==> config.mk <==
export PLATFORM = asap7
export DESIGN_NAME = pwd_store
export DESIGN_NICKNAME = d
export VERILOG_FILES = /design/src/rtl/pwd_pkg.sv /design/src/rtl/pwd_match_scan.sv /design/src/rtl/pwd_store.sv
export SDC_FILE = /design/constraint.sdc
export NUM_CORES = 1
export LEC_CHECK = 0
export BUFFER_PORTS_ARGS = -buffer_cell BUFx2_ASAP7_75t_R
export CORE_MARGIN = 1
export CORE_UTILIZATION = 48
export CORNER = TC
export CTS_CLUSTER_SIZE = 30
export DETAILED_ROUTE_END_ITERATION = 6
export MAX_ROUTING_LAYER = M5
export PLACE_DENSITY = 0.72
export REMOVE_ABC_BUFFERS = 1
export SYNTH_ARGS = -nofsm -noshare
export SYNTH_HDL_FRONTEND = slang
export SYNTH_SLANG_ARGS = --single-unit
==> constraint.sdc <==
# times in ps, capacitances in fF
create_clock -name clk -period 415 [get_ports clk]
set_clock_uncertainty 10 [all_clocks]
set_input_delay 20.75 -clock clk [delete_from_list [all_inputs] [get_ports clk]]
set_output_delay 20.75 -clock clk [all_outputs]
set_load 5 [all_outputs]
==> src/rtl/pwd_pkg.sv <==
// Shared types and defaults for the password store and its match engine.
package pwd_pkg;

    localparam int unsigned DEF_DATA_W = 16;
    localparam int unsigned DEF_DEPTH  = 4;

    typedef enum logic [1:0] {
        ST_IDLE = 2'd0,
        ST_SCAN = 2'd1,
        ST_DONE = 2'd2
    } match_state_e;

    // Width of one stored {valid, code} entry.
    function automatic int unsigned entry_w(input int unsigned data_w);
        return data_w + 1;
    endfunction

endpackage

==> src/rtl/pwd_match_scan.sv <==
// Sequential match engine: walks slots 0..DEPTH-1 and reports the lowest valid slot equal to the code.
module pwd_match_scan
    import pwd_pkg::*;
#(
    parameter int unsigned DATA_W = DEF_DATA_W,
    parameter int unsigned DEPTH  = DEF_DEPTH,
    localparam int unsigned AW = $clog2(DEPTH),
    localparam int unsigned EW = entry_w(DATA_W)
) (
    input  logic              clk,
    input  logic              reset,
    input  logic              start,
    input  logic [DATA_W-1:0] code,
    input  logic [EW-1:0]     entry,
    output logic [AW-1:0]     idx,
    output logic              idle_c,
    output logic              busy,
    output logic              done,
    output logic              hit,
    output logic [AW-1:0]     addr
);

    localparam logic [AW-1:0] LAST_IDX = AW'(DEPTH - 1);

    match_state_e      state;
    logic [DATA_W-1:0] code_q;

    assign idle_c = (state == ST_IDLE);

    always_ff @(posedge clk) begin
        if (reset) begin
            state  <= ST_IDLE;
            idx    <= '0;
            code_q <= '0;
            busy   <= 1'b0;
            done   <= 1'b0;
            hit    <= 1'b0;
            addr   <= '0;
        end else begin
            done <= 1'b0;
            case (state)
                ST_IDLE: begin
                    if (start) begin
                        code_q <= code;
                        idx    <= '0;
                        busy   <= 1'b1;
                        state  <= ST_SCAN;
                    end
                end
                ST_SCAN: begin
                    if (entry[EW-1] && (entry[DATA_W-1:0] == code_q)) begin
                        hit   <= 1'b1;
                        addr  <= idx;
                        busy  <= 1'b0;
                        done  <= 1'b1;
                        state <= ST_DONE;
                    end else if (idx == LAST_IDX) begin
                        hit   <= 1'b0;
                        addr  <= '0;
                        busy  <= 1'b0;
                        done  <= 1'b1;
                        state <= ST_DONE;
                    end else begin
                        idx <= idx + AW'(1);
                    end
                end
                ST_DONE: begin
                    state <= ST_IDLE;
                end
                default: begin
                    state <= ST_IDLE;
                    busy  <= 1'b0;
                end
            endcase
        end
    end

endmodule

==> src/rtl/pwd_store.sv <==
// Parametrised password store with save/delete/read and a sequential match engine.
// Define PWD_STORE_MASTER_LOCK_EN to make slot 0 a write-once master code (cleared only by reset).
module pwd_store
    import pwd_pkg::*;
#(
    parameter int unsigned DATA_W = DEF_DATA_W,
    parameter int unsigned DEPTH  = DEF_DEPTH,
    localparam int unsigned AW = $clog2(DEPTH),
    localparam int unsigned EW = entry_w(DATA_W)
) (
    input  logic              clk,
    input  logic              reset,
    input  logic [DATA_W-1:0] data_in,
    input  logic              save,
    input  logic [AW-1:0]     save_addr,
    input  logic              delete,
    input  logic [AW-1:0]     del_addr,
    input  logic [AW-1:0]     read_addr,
    output logic [EW-1:0]     data_out,
    input  logic              match_start,
    input  logic [DATA_W-1:0] match_code,
    output logic              match_busy,
    output logic              match_done,
    output logic              match_hit,
    output logic [AW-1:0]     match_addr,
    output logic [AW:0]       count,
    output logic              full,
    output logic              op_err
);

    localparam logic [AW:0] CNT_FULL = (AW+1)'(DEPTH);

    logic [DEPTH-1:0]  valid_q, valid_d;
    logic [DATA_W-1:0] data_q [DEPTH];
    logic [DATA_W-1:0] data_d [DEPTH];
    logic [AW:0]       cnt_d;
    logic              err_d;
    logic              save_ok, del_ok;
    logic [EW-1:0]     rd_entry;
    logic [AW-1:0]     scan_idx;
    logic [EW-1:0]     scan_entry_c;
    logic              scan_idle_c;
    logic              start_acc;

    assign start_acc    = match_start && scan_idle_c;
    assign scan_entry_c = {valid_q[scan_idx], data_q[scan_idx]};

    // Next store state and rejection flags; the store is frozen while a scan runs.
    always_comb begin
        valid_d = valid_q;
        data_d  = data_q;
        err_d   = 1'b0;
        save_ok = 1'b0;
        del_ok  = 1'b0;
        if (match_busy) begin
            err_d = save || delete || match_start;
        end else begin
            if (match_start && !scan_idle_c) err_d = 1'b1;
            if (save && !(32'(save_addr) < DEPTH)) err_d = 1'b1;
            if (delete && !(32'(del_addr) < DEPTH)) err_d = 1'b1;
            save_ok = save && (32'(save_addr) < DEPTH);
            del_ok  = delete && (32'(del_addr) < DEPTH);
            if (save_ok && del_ok && (save_addr == del_addr)) begin
                err_d   = 1'b1;
                save_ok = 1'b0;
            end
`ifdef PWD_STORE_MASTER_LOCK_EN
            if (save_ok && (save_addr == '0) && valid_q[0]) begin
                err_d   = 1'b1;
                save_ok = 1'b0;
            end
            if (del_ok && (del_addr == '0) && valid_q[0]) begin
                err_d  = 1'b1;
                del_ok = 1'b0;
            end
`endif
            if (save_ok) begin
                valid_d[save_addr] = 1'b1;
                data_d[save_addr]  = data_in;
            end
            if (del_ok) begin
                valid_d[del_addr] = 1'b0;
                data_d[del_addr]  = '0;
            end
        end
    end

    // Population count of the post-edge valid vector keeps count exact for any save/delete mix.
    always_comb begin
        cnt_d = '0;
        for (int i = 0; i < int'(DEPTH); i++) begin
            cnt_d = cnt_d + (AW+1)'(valid_d[i]);
        end
    end

    // Read port shows post-edge contents so a same-cycle save is visible next cycle.
    always_comb begin
        rd_entry = '0;
        if (32'(read_addr) < DEPTH) begin
            rd_entry = {valid_d[read_addr], data_d[read_addr]};
        end
    end

    always_ff @(posedge clk) begin
        if (reset) begin
            valid_q  <= '0;
            for (int i = 0; i < int'(DEPTH); i++) begin
                data_q[i] <= '0;
            end
            data_out <= '0;
            count    <= '0;
            full     <= 1'b0;
            op_err   <= 1'b0;
        end else begin
            valid_q  <= valid_d;
            for (int i = 0; i < int'(DEPTH); i++) begin
                data_q[i] <= data_d[i];
            end
            data_out <= rd_entry;
            count    <= cnt_d;
            full     <= (cnt_d == CNT_FULL);
            op_err   <= err_d;
        end
    end

    pwd_match_scan #(
        .DATA_W (DATA_W),
        .DEPTH  (DEPTH)
    ) u_scan (
        .clk    (clk),
        .reset  (reset),
        .start  (start_acc),
        .code   (match_code),
        .entry  (scan_entry_c),
        .idx    (scan_idx),
        .idle_c (scan_idle_c),
        .busy   (match_busy),
        .done   (match_done),
        .hit    (match_hit),
        .addr   (match_addr)
    );

endmodule

==> run_results.csv, run 1 <==
group,metric,value,unit
outcome,status,"finished clean",
synth,netlist_instances,693,
detailed_routing,drc,0,
worst_setup_path,r2r_slack,26,ps
worst_setup_path,timing.rr.end,"u_scan.done",
placed_design,postPlaceCellArea,92.3,um2
detailed_routing,routed_wl,1.94,mm
floorplanning,die_area,239,um2
grt,grt_max_degree,70,
final_layout,fin_area,106,um2
synth,synthFlopType,"DFFHQNx1",
min_path,hold_end,"op_err",
placed_design,place.detailed.hpwl,1.22,mm
worst_setup_path,arrival,446,ps
final_layout,fin_nets,878,
final_layout,final-seq-area,33.3,um2
timing,setup_violations,0,
worst_setup_path,path_class,"register to register",
synth,ys_seq_elements,114,
detailed_routing,drtPass1Iterations,4,
synth,syn_area_per_cell,0.126,um2
detailed_routing,routed_via_density,7.19,
min_path,min_path_cells,5,
flow_run,cap_violations,0,
worst_setup_path,r2r_cells,8,
final_layout,final_core_util,59.7,%
cts,cts_max_path_buffers,2,
power_and_ir_drop,finalPower,1.01,mW
power_and_ir_drop,power.density,9510,nW/um2
cts,tritoncts,"done",
timing,timing.final.hold_violations,0,
timing,finalWorstPathRequiredPeriod,389,ps
detailed_routing,drtIter0Drc,165,
timing,rsz0062_at_grt,"false",
synth,synth_top_cell_area_share,38.2,%
detailed_routing,wl_per_cell,2.05,um
cts,cts.sinks,114,
grt,grt_usage,12.9,%
placed_design,place_ws,29.5,ps
timing,maxSlewViolCount,0,
power_and_ir_drop,power.leakage,98.6,nW
min_path,hp-start,"match_start",
final_layout,antennaDiodeCount,0,
floorplanning,die_w,15.5,um
synth,synthTopCellsByArea,"DFFHQNx1, AO32x1, OA211x2",
synth,synth_commonest_cells,"INVx1, DFFHQNx1, AND2x2, AO32x1, OA211x2",
placed_design,placed_cells_incl_taps,821,
worst_setup_path,cp_data_required_time,472,ps
synth,ys_seq_area_share,38.2,%
cts,cts_root_buf,"BUFx4",
timing,hold_ws,7.99,ps
final_layout,synthToLayoutAreaGrowth,21.5,%
detailed_routing,vias,6799,
worst_setup_path,timing.rr.start,"u_scan.idx[0]",
floorplanning,num_rows,49,
timing,maxSlewHeadroom,38.8,%
placed_design,io_buffers,69,
grt,first_global_vias,6394,
grt,grt-ovfl-total,0,
timing,layout_setup_ws,25.6,ps
worst_setup_path,start_kind,"register",
cts,clkTransAtPathRegs,14,ps
power_and_ir_drop,vdd_drop_max,3460,uV
final_layout,final_cells,945,
synth,async_flop_share,0,%
timing,max_freq,2.57,GHz
grt,grt_first_pass_wirelength,3.07,mm
synth,ys_warn_count,1,
final_layout,multi_input_area,44.8,um2
cts,clk_latency,83,ps
min_path,hold_class,"input pin to register",
worst_setup_path,critPathMaxFanout,66,
cts,post-cts-setup-buffers,0,
synth,mappedNetlistArea,87.0,um2
synth,synth.distinct_cells,38,
cts,cts_made_buffers,17,
floorplanning,io_pins,70,
cts,cts_htree_levels,4,
synth,synth_top_area_cell,"DFFHQNx1",
worst_setup_path,crit_path_end_kind,"register",
cts,cts_resized,0,
timing,worst_slew_pin_slew,196,ps
synth,yosysMostFrequentCell,"INVx1",
timing,timing.final.crit_share,93.8,%
detailed_routing,ant_nets,0,
placed_design,gp_congestion,0.575,
timing,finalSetupTns,0,ps
floorplanning,core,177,um2
floorplanning,start_util,49.1,%
floorplanning,fp.dieH,15.5,um
final_layout,drive_above_1_share,48.2,%
final_layout,n_fill_cell,928,
[per-layer routing]
layer,vias to the layer above,track usage (%),wire [um]
M3,388,20.9,978
M2,3628,21.7,729
M5,0,3.30,69
M7,-,-,0
M4,73,2.31,160
M6,0,-,0
M1,2710,-,-
[worst max path at each step]
stage	startpoint	to	slack, ps
6_report	u_scan.idx[0]	u_scan.done	26
3_5_place_dp	u_scan.idx[0]	u_scan.done	30
3_3_place_gp	u_scan.idx[0]	u_scan.done	34
5_1_grt	u_scan.idx[0]	u_scan.done	16
2_1_floorplan	u_scan.busy	count[0]	-152
4_1_cts	u_scan.idx[0]	u_scan.done	26
[worst max-delay path, stage by stage (launching register included)]
cell,delay [ps]
DFFHQNx2,57
BUFx10,40
NAND2x1,14
OA211x2,41
OR3x1,34
AO221x1,31
OR5x1,64
OR4x1,56
AOI21x1,17
[cells in the final DEF (no fill, tap or decap), types with 3 or more instances in the layout]
cell / count
AND2x2: 76
AND3x1: 4
AND4x1: 6
AND5x1: 3
AO21x1: 14
AO32x1: 62
AOI21x1: 3
AOI22x1: 3
BUFx10: 19
BUFx2: 161
BUFx24: 5
BUFx3: 8
BUFx4f: 3
DFFHQNx1: 112
INVx1: 115
INVx2: 3
INVx3: 3
NAND2x1: 46
NOR2x1: 13
NOR3x1: 6
OA211x2: 59
OA21x2: 25
OA22x2: 15
OA31x2: 3
OAI21x1: 9
OAI22x1: 6
OR2x2: 7
OR3x1: 21
OR4x1: 5
XNOR2x2: 5
XOR2x2: 6
[flip-flops by register name, indices dropped and copies added, names as in the netlist]
signal	cells
op_err	1
u_scan.addr	2
data_out	17
valid_q	4
u_scan.busy	1
count	3
u_scan.code_q	16
u_scan.state	2
data_q	64
u_scan.hit	1
u_scan.done	1
u_scan.idx	2
[where the power goes]
part	switching (mW)	internal, mW
Clock	0.150	0.327
Sequential	0.00906	0.348
Combinational	0.0889	0.0829
Total	0.248	0.758
[cells by family (layout without fill, tap and decap cells)]
group | after synthesis | after routing | synth area share [%]
AOI/OAI and AO/OA | 211 | 211 | 29.4
xor gates and xnor gates | 11 | 11 | 2.03
and+or+nand+nor | 189 | 189 | 19.9
adders and majority gates | 1 | 1 | 0.235
buffers and inverters | 167 | 321 | 10.3
DFF | 114 | 114 | 38.2
[final cells by class]
type / instances / area share [%]
Timing Repair Buffer: 171 / 12.1
Multi-Input combinational cell: 412 / 42.4
Clock buffer: 27 / 5.97
Inverter: 118 / 4.92
Tap cell: 98 / 2.70
Clock inverter: 5 / 0.414
Sequential cell: 114 / 31.5
[what timing repair did]
| action | CTS | global route |
|---|---|---|
| endpoints found under the setup margin | 0 | 0 |
| hold buffers | 92 | 0 |
| endpoints found under the hold margin | 107 | 0 |
Power figures use the tool's default switching activity.
==> inputs of run 2 (changes only) <==
--- a/config.mk
+++ b/config.mk
@@ -6,14 +6,15 @@
 export NUM_CORES = 1
 export LEC_CHECK = 0
 export BUFFER_PORTS_ARGS = -buffer_cell BUFx2_ASAP7_75t_R
-export CORE_MARGIN = 1
+export CORE_MARGIN = 2.5
 export CORE_UTILIZATION = 48
 export CORNER = TC
 export CTS_CLUSTER_SIZE = 30
 export DETAILED_ROUTE_END_ITERATION = 6
 export MAX_ROUTING_LAYER = M5
 export PLACE_DENSITY = 0.72
-export REMOVE_ABC_BUFFERS = 1
 export SYNTH_ARGS = -nofsm -noshare
 export SYNTH_HDL_FRONTEND = slang
+export SYNTH_HIERARCHICAL = 1
+export SYNTH_MINIMUM_KEEP_SIZE = 0
 export SYNTH_SLANG_ARGS = --single-unit
==> run 2 against run 1 <==
Die area grew 47%. Utilization grew 0.37 points. Highest routed layer unchanged. Critical endpoint is now u_scan/busy. Design area grew 5.2%.
==> run_results.csv, run 2 <==
group,metric,value,unit
timing,finalSetupTns,0,ps
final_layout,final_common_cell,"BUFx2",
power_and_ir_drop,internal_power,739,uW
power_and_ir_drop,p_switching,260,uW
timing,hold_ws,3.81,ps
synth,synth_fa_ha_area_share,0.224,%
final_layout,final_core_util,60.0,%
worst_setup_path,worst_path_max_delay_cell,"DFFHQNx1",
cts,cts_htree_levels,4,
detailed_routing,drc,0,
placed_design,io_buffers,69,
cts,cts_root_buf,"BUFx4",
timing,maxSlewHeadroom,44.5,%
final_layout,synthToLayoutAreaGrowth,22.2,%
power_and_ir_drop,power.density,8990,nW/um2
placed_design,postPlaceCellArea,96.1,um2
timing,maxSlewViolCount,0,
timing,timing.final.crit_share,97.3,%
synth,synthTopCellsByArea,"DFFHQNx1, OA211x2, INVx1",
synth,ys_warn_count,33,
detailed_routing,ant_nets,0,
worst_setup_path,crit_chain,"INVx2, BUFx6f, NAND2x1, OA211x2, AO21x1, XOR2x2, AND5x1, AND4x2, BUFx3, OR2x2, AOI221x1",
power_and_ir_drop,pwr-share-comb,16.9,%
final_layout,regMostFlops,"data_q",
timing,setup_violations,0,
synth,syn_area_per_cell,0.126,um2
worst_setup_path,path_class,"register to register",
timing,finalWorstPathRequiredPeriod,404,ps
final_layout,fin_nets,929,
floorplanning,die_area,352,um2
placed_design,placed_cells_incl_taps,852,
synth,yosysMostFrequentCell,"DFFHQNx1",
placed_design,gp_congestion,0.680,
final_layout,antennaDiodeCount,0,
floorplanning,start_util,49.1,%
synth,synthFlopType,"DFFHQNx1",
cts,cts.sinks,114,
synth,syn-num-nets,764,
grt,first_global_vias,6976,
placed_design,place.detailed.hpwl,1.62,mm
timing,layout_setup_ws,11.0,ps
synth,synth_commonest_cells,"DFFHQNx1, INVx1, OA211x2, AND2x2",
grt,grt-ovfl-total,0,
synth,synth_top_area_cell,"DFFHQNx1",
placed_design,place_ws,10.7,ps
floorplanning,fp.dieH,18.8,um
final_layout,biggestRegsByFlops,"data_q (64), data_out (17), u_scan/code_q (16)",
detailed_routing,routed_wl,2.45,mm
synth,ys_seq_area_share,36.5,%
final_layout,fin_area,111,um2
detailed_routing,drtIter0Drc,309,
worst_setup_path,cp_data_required_time,479,ps
grt,grt_max_degree,46,
power_and_ir_drop,power.leakage,107,nW
timing,timing.final.hold_violations,0,
worst_setup_path,start_kind,"register",
final_layout,largest_reg_flops,64,
worst_setup_path,crit_path_end_kind,"register",
grt,grt_usage,10.9,%
min_path,hold_class,"input pin to register",
detailed_routing,drtPass1Iterations,4,
power_and_ir_drop,finalPower,1000,uW
synth,yosys.area_share.xor_xnor,2.13,%
floorplanning,core,185,um2
synth,netlist_instances,720,
synth,synth_compound_area_share,30.8,%
synth,ys_seq_elements,114,
floorplanning,die_w,18.8,um
cts,cts_max_path_buffers,2,
floorplanning,io_pins,70,
synth,synth_comb_area_leader,"compound AO/OA/AOI/OAI gates",
final_layout,drive_above_1_share,47.4,%
detailed_routing,wl_per_cell,2.45,um
worst_setup_path,critPathBufInv,3,
timing,max_freq,2.48,GHz
power_and_ir_drop,seqPwrFrac,36.4,%
cts,clkTransAtPathRegs,16,ps
cts,clk_latency,86,ps
floorplanning,num_rows,50,
synth,mappedNetlistArea,91.0,um2
final_layout,final_cells,998,
worst_setup_path,crit_family,"simple AND/OR/NAND/NOR gates",
outcome,status,"finished clean",
final_layout,mostFrequentLayoutCells,"BUFx2, DFFHQNx1, INVx1",
cts,cts_made_buffers,17,
grt,grt_first_pass_wirelength,3.69,mm
power_and_ir_drop,switching_share,26.0,%
detailed_routing,routed_via_density,7.62,
timing,rsz0062_at_grt,"false",
cts,tritoncts,"done",
detailed_routing,vias,7604,
worst_setup_path,arrival,468,ps
synth,synth.distinct_cells,42,
flow_run,cap_violations,0,
worst_setup_path,cpPeakStageDelay,57,ps
synth,synthSimpleGateAreaFrac,20.3,%
power_and_ir_drop,vdd_drop_max,3520,uV
power_and_ir_drop,clkPwrFrac,46.7,%
worst_setup_path,critPathMaxFanout,28,
synth,async_flop_share,0,%
timing,worst_slew_pin_slew,178,ps
final_layout,n_fill_cell,913,
synth,synth_top_cell_area_share,36.5,%
run 2: cell count changes after synthesis, moves of 11 or more:
cell,delta
AND3x1,+26
AND2x2,-30
NOR2x1,+15
OR3x1,+13
AO32x1,-29
OA221x2,+14
AO221x1,+14
AO21x1,+25
INVx1,-11
OA211x2,+26
OA22x2,-13
run 2: final cells by class:
type,count,area (um2),share of cell area (%)
timing repair buffer,198,14.7,13.3
clock buffer,24,5.73,5.15
sequential,114,33.2,29.9
tap,100,2.92,2.62
clock inverter,8,1.02,0.918
inverter,108,4.86,4.37
multi-input combinational,446,48.7,43.8
run 2: final timing paths:
| kind | from | endpoint | slack (ps) | cells after the start |
|---|---|---|---|---|
| max | u_scan/idx[1] | u_scan/busy | 11 | 11 |
| min | del_addr[1] | valid_q[1] | 4 | 4 |
| max reg2reg | u_scan/idx[1] | u_scan/busy | 11 | 11 |
| min reg2reg | u_scan/busy | u_scan/busy | 52 | 1 |
run 2: what timing repair did:
item	CTS	global route
endpoints found under the hold margin	106	3
setup endpoints to repair	0	3
hold buffers	109	3
setup buffers	0	2
gates resized for setup	0	1
run 2: power by group through the flow:
stage | clock (mW) | sequential (mW) | combinational, mW
global route | 0.479 | 0.364 | 0.176
detailed placement | 0 | 0.373 | 0.147
floorplan | 0 | 0.371 | 0.123
global placement | 0 | 0.373 | 0.145
CTS | 0.467 | 0.363 | 0.167
finish | 0.467 | 0.364 | 0.169
run 2: kinds of logic (layout without fill, tap and decap cells):
| logic type | Yosys count | after routing |
|---|---|---|
| and+or+nand+nor | 204 | 204 |
| buffers and inverters | 160 | 338 |
| DFF | 114 | 114 |
| AOI/OAI and AO/OA | 229 | 229 |
| adders and majority gates | 1 | 1 |
| xor gates and xnor gates | 12 | 12 |
run 2: worst reg2reg max path, stage by stage (launching register included):
cell      delay (ps)
DFFHQNx1          57
INVx2             24
BUFx6f            34
NAND2x1           18
OA211x2           36
AO21x1            24
XOR2x2            33
AND5x1            40
AND4x2            47
BUFx3             29
OR2x2             24
AOI221x1          16
run 2: per-layer routing:
| layer | up-vias | wire [um] | share of wire [%] | global-route usage, % |
|---|---|---|---|---|
| M1 | 2902 | - | - | - |
| M3 | 662 | 1120 | 46 | 16.2 |
| M5 | 0 | 99 | 4.0 | 2.22 |
| M2 | 3930 | 878 | 36 | 18.3 |
| M6 | 0 | 0 | 0 | - |
| M4 | 110 | 354 | 14 | 4.03 |
| M7 | - | 0 | 0 | - |
==> inputs of run 3 (changes only) <==
--- a/config.mk
+++ b/config.mk
@@ -12,7 +12,7 @@
 export CTS_CLUSTER_SIZE = 30
 export DETAILED_ROUTE_END_ITERATION = 6
 export MAX_ROUTING_LAYER = M5
-export PLACE_DENSITY = 0.72
+export PLACE_DENSITY = 0.69
 export SYNTH_ARGS = -nofsm -noshare
 export SYNTH_HDL_FRONTEND = slang
 export SYNTH_HIERARCHICAL = 1
==> run 3 against run 2 <==
Count of clock-buffer cells in the layout up 3. Cell count down 0.90%. Critical endpoint unchanged. Wire length down 2.0%. Via count down 1.0%. Global-route usage down 0.17 points. Largest cell class unchanged. Sequential power about the same. Register-to-register slack better by 5 ps. Critical path type unchanged.
==> run_results.csv, run 3 (same netlist as run 2, synthesis figures left out) <==
group,metric,value,unit
timing,worst_slew_pin_slew,183,ps
timing,layout_setup_ws,15.8,ps
power_and_ir_drop,power.leakage,105,nW
timing,maxSlewViolCount,0,
timing,setup_violations,0,
floorplanning,die_w,18.8,um
worst_setup_path,start_kind,"register",
detailed_routing,ant_nets,0,
cts,tritoncts,"done",
worst_setup_path,timing.rr.start,"u_scan/idx[1]",
cts,cts_made_buffers,17,
worst_setup_path,worst_path_max_delay_cell,"DFFHQNx1",
cts,clk_latency,84,ps
final_layout,antennaDiodeCount,0,
final_layout,largest_reg_flops,64,
timing,timing.final.hold_violations,0,
cts,clkTransAtPathRegs,15,ps
detailed_routing,wl_per_cell,2.43,um
placed_design,place.detailed.hpwl,1.61,mm
worst_setup_path,crit_chain,"INVx2, BUFx12f, NAND2x1, OA211x2, AO21x1, AO22x1, OR5x1, NOR2x1, AND4x2, BUFx4f, OR2x2, AOI221x1",
worst_setup_path,r2r_slack,16,ps
floorplanning,core,185,um2
final_layout,fin_nets,920,
final_layout,biggestRegsByFlops,"data_q (64), data_out (17), u_scan/code_q (16)",
timing,timing.final.crit_share,96.2,%
power_and_ir_drop,power.density,8460,nW/um2
floorplanning,start_util,49.1,%
min_path,min_path_cells,4,
floorplanning,die_area,352,um2
floorplanning,fp.dieH,18.8,um
min_path,hold_class,"input pin to register",
detailed_routing,drtIter0Drc,191,
detailed_routing,routed_via_density,7.61,
final_layout,final_cells,989,
final_layout,synthToLayoutAreaGrowth,20.4,%
grt,grt_max_degree,35,
floorplanning,io_pins,70,
placed_design,placed_cells_incl_taps,851,
detailed_routing,vias,7525,
placed_design,place_ws,14.5,ps
detailed_routing,drtPass1Iterations,4,
placed_design,gp_congestion,0.634,
worst_setup_path,cpPeakStageDelay,57,ps
worst_setup_path,crit_path_end_kind,"register",
grt,grt_first_pass_wirelength,3.68,mm
cts,post-cts-setup-buffers,0,
final_layout,drive_above_1_share,46.9,%
worst_setup_path,path_class,"register to register",
grt,first_global_vias,6995,
detailed_routing,routed_wl,2.40,mm
worst_setup_path,critPathBufInv,3,
timing,rsz0062_at_grt,"false",
worst_setup_path,arrival,461,ps
cts,cts_root_buf,"BUFx4",
worst_setup_path,cp_data_required_time,477,ps
outcome,status,"finished clean",
timing,finalSetupTns,0,ps
flow_run,cap_violations,0,
power_and_ir_drop,vdd_drop_max,3350,uV
final_layout,fin_area,110,um2
final_layout,mostFrequentLayoutCells,"BUFx2, DFFHQNx1, INVx1",
worst_setup_path,startpoint,"u_scan/idx[1]",
worst_setup_path,timing.rr.end,"u_scan/busy",
worst_setup_path,critical_path.endpoint,"u_scan/busy",
placed_design,postPlaceCellArea,96.1,um2
placed_design,io_buffers,69,
worst_setup_path,r2r_cells,12,
timing,hold_ws,3.46,ps
grt,grt_usage,10.7,%
timing,finalWorstPathRequiredPeriod,399,ps
timing,max_freq,2.51,GHz
cts,cts_htree_levels,4,
detailed_routing,drc,0,
cts,cts_max_path_buffers,2,
worst_setup_path,critPathMaxFanout,24,
final_layout,final_common_cell,"BUFx2",
timing,maxSlewHeadroom,43.0,%
floorplanning,num_rows,50,
final_layout,regMostFlops,"data_q",
grt,grt-ovfl-total,0,
cts,cts.sinks,114,
worst_setup_path,crit_family,"simple AND/OR/NAND/NOR gates",
worst_setup_path,worstSetupPathDepth,12,
run 3: cell types whose count changed in the layout (fill, tap and decap cells not counted), sizes merged:
cell,previous run,this run
CKINVDC,1,0
INV,115,113
BUF,222,216
run 3: timing repair:
action / in CTS / in global routing
endpoints found under the hold margin: 105 / 2
hold buffers: 104 / 2
gates resized for setup: 0 / 5
endpoints found under the setup margin: 0 / 4
run 3: per-layer routing:
metal  track usage [%]  share of wire [%]  wire length, um
M4                3.20                 13              316
M6                   -                  0                0
M5                1.97                3.0               73
M3                16.8                 48             1160
M2                17.8                 35              847
M7                   -                  0                0
run 3: worst reg2reg max path, delay by kind of cell (launching register included):
| family | cells | stage delay [ps] |
|---|---|---|
| compound gates | 4 | 109 |
| buf+inv | 3 | 81 |
| flops | 1 | 57 |
| simple gates | 5 | 132 |
run 3: layout make-up:
class / count / area [um2]
fill: 932 / 75.6
multi-input combinational: 446 / 48.7
inverter: 108 / 4.86
tap: 100 / 2.92
clock buffer: 27 / 5.07
clock inverter: 5 / 0.394
timing repair buffer: 189 / 14.4
sequential: 114 / 33.2
run 3: worst min-delay path by stage:
stage / start / slack [ps] / to
global route: read_addr[0] / 0.3 / data_out[14]
global placement: reset / 45 / u_scan/hit
floorplan: reset / 5 / u_scan/hit
detailed placement: match_code[9] / 47 / u_scan/code_q[9]
finish: data_in[13] / 3 / data_q[29]
CTS: data_in[0] / 0.5 / data_q[16]
run 3: where the power goes:
group          internal, mW  switching, mW  total (mW)
logic                0.0813         0.0879       0.169
clock network         0.253          0.141       0.394
registers             0.352         0.0110       0.363
run 3: stage by stage:
step / utilization (%) / power [mW]
after floorplan: - / 0.494
after detailed placement: 51.9 / 0.520
after global routing: 59.2 / 0.947
final: 59.2 / 0.927
after global placement: 51.9 / 0.519
after CTS: 58.9 / 0.926
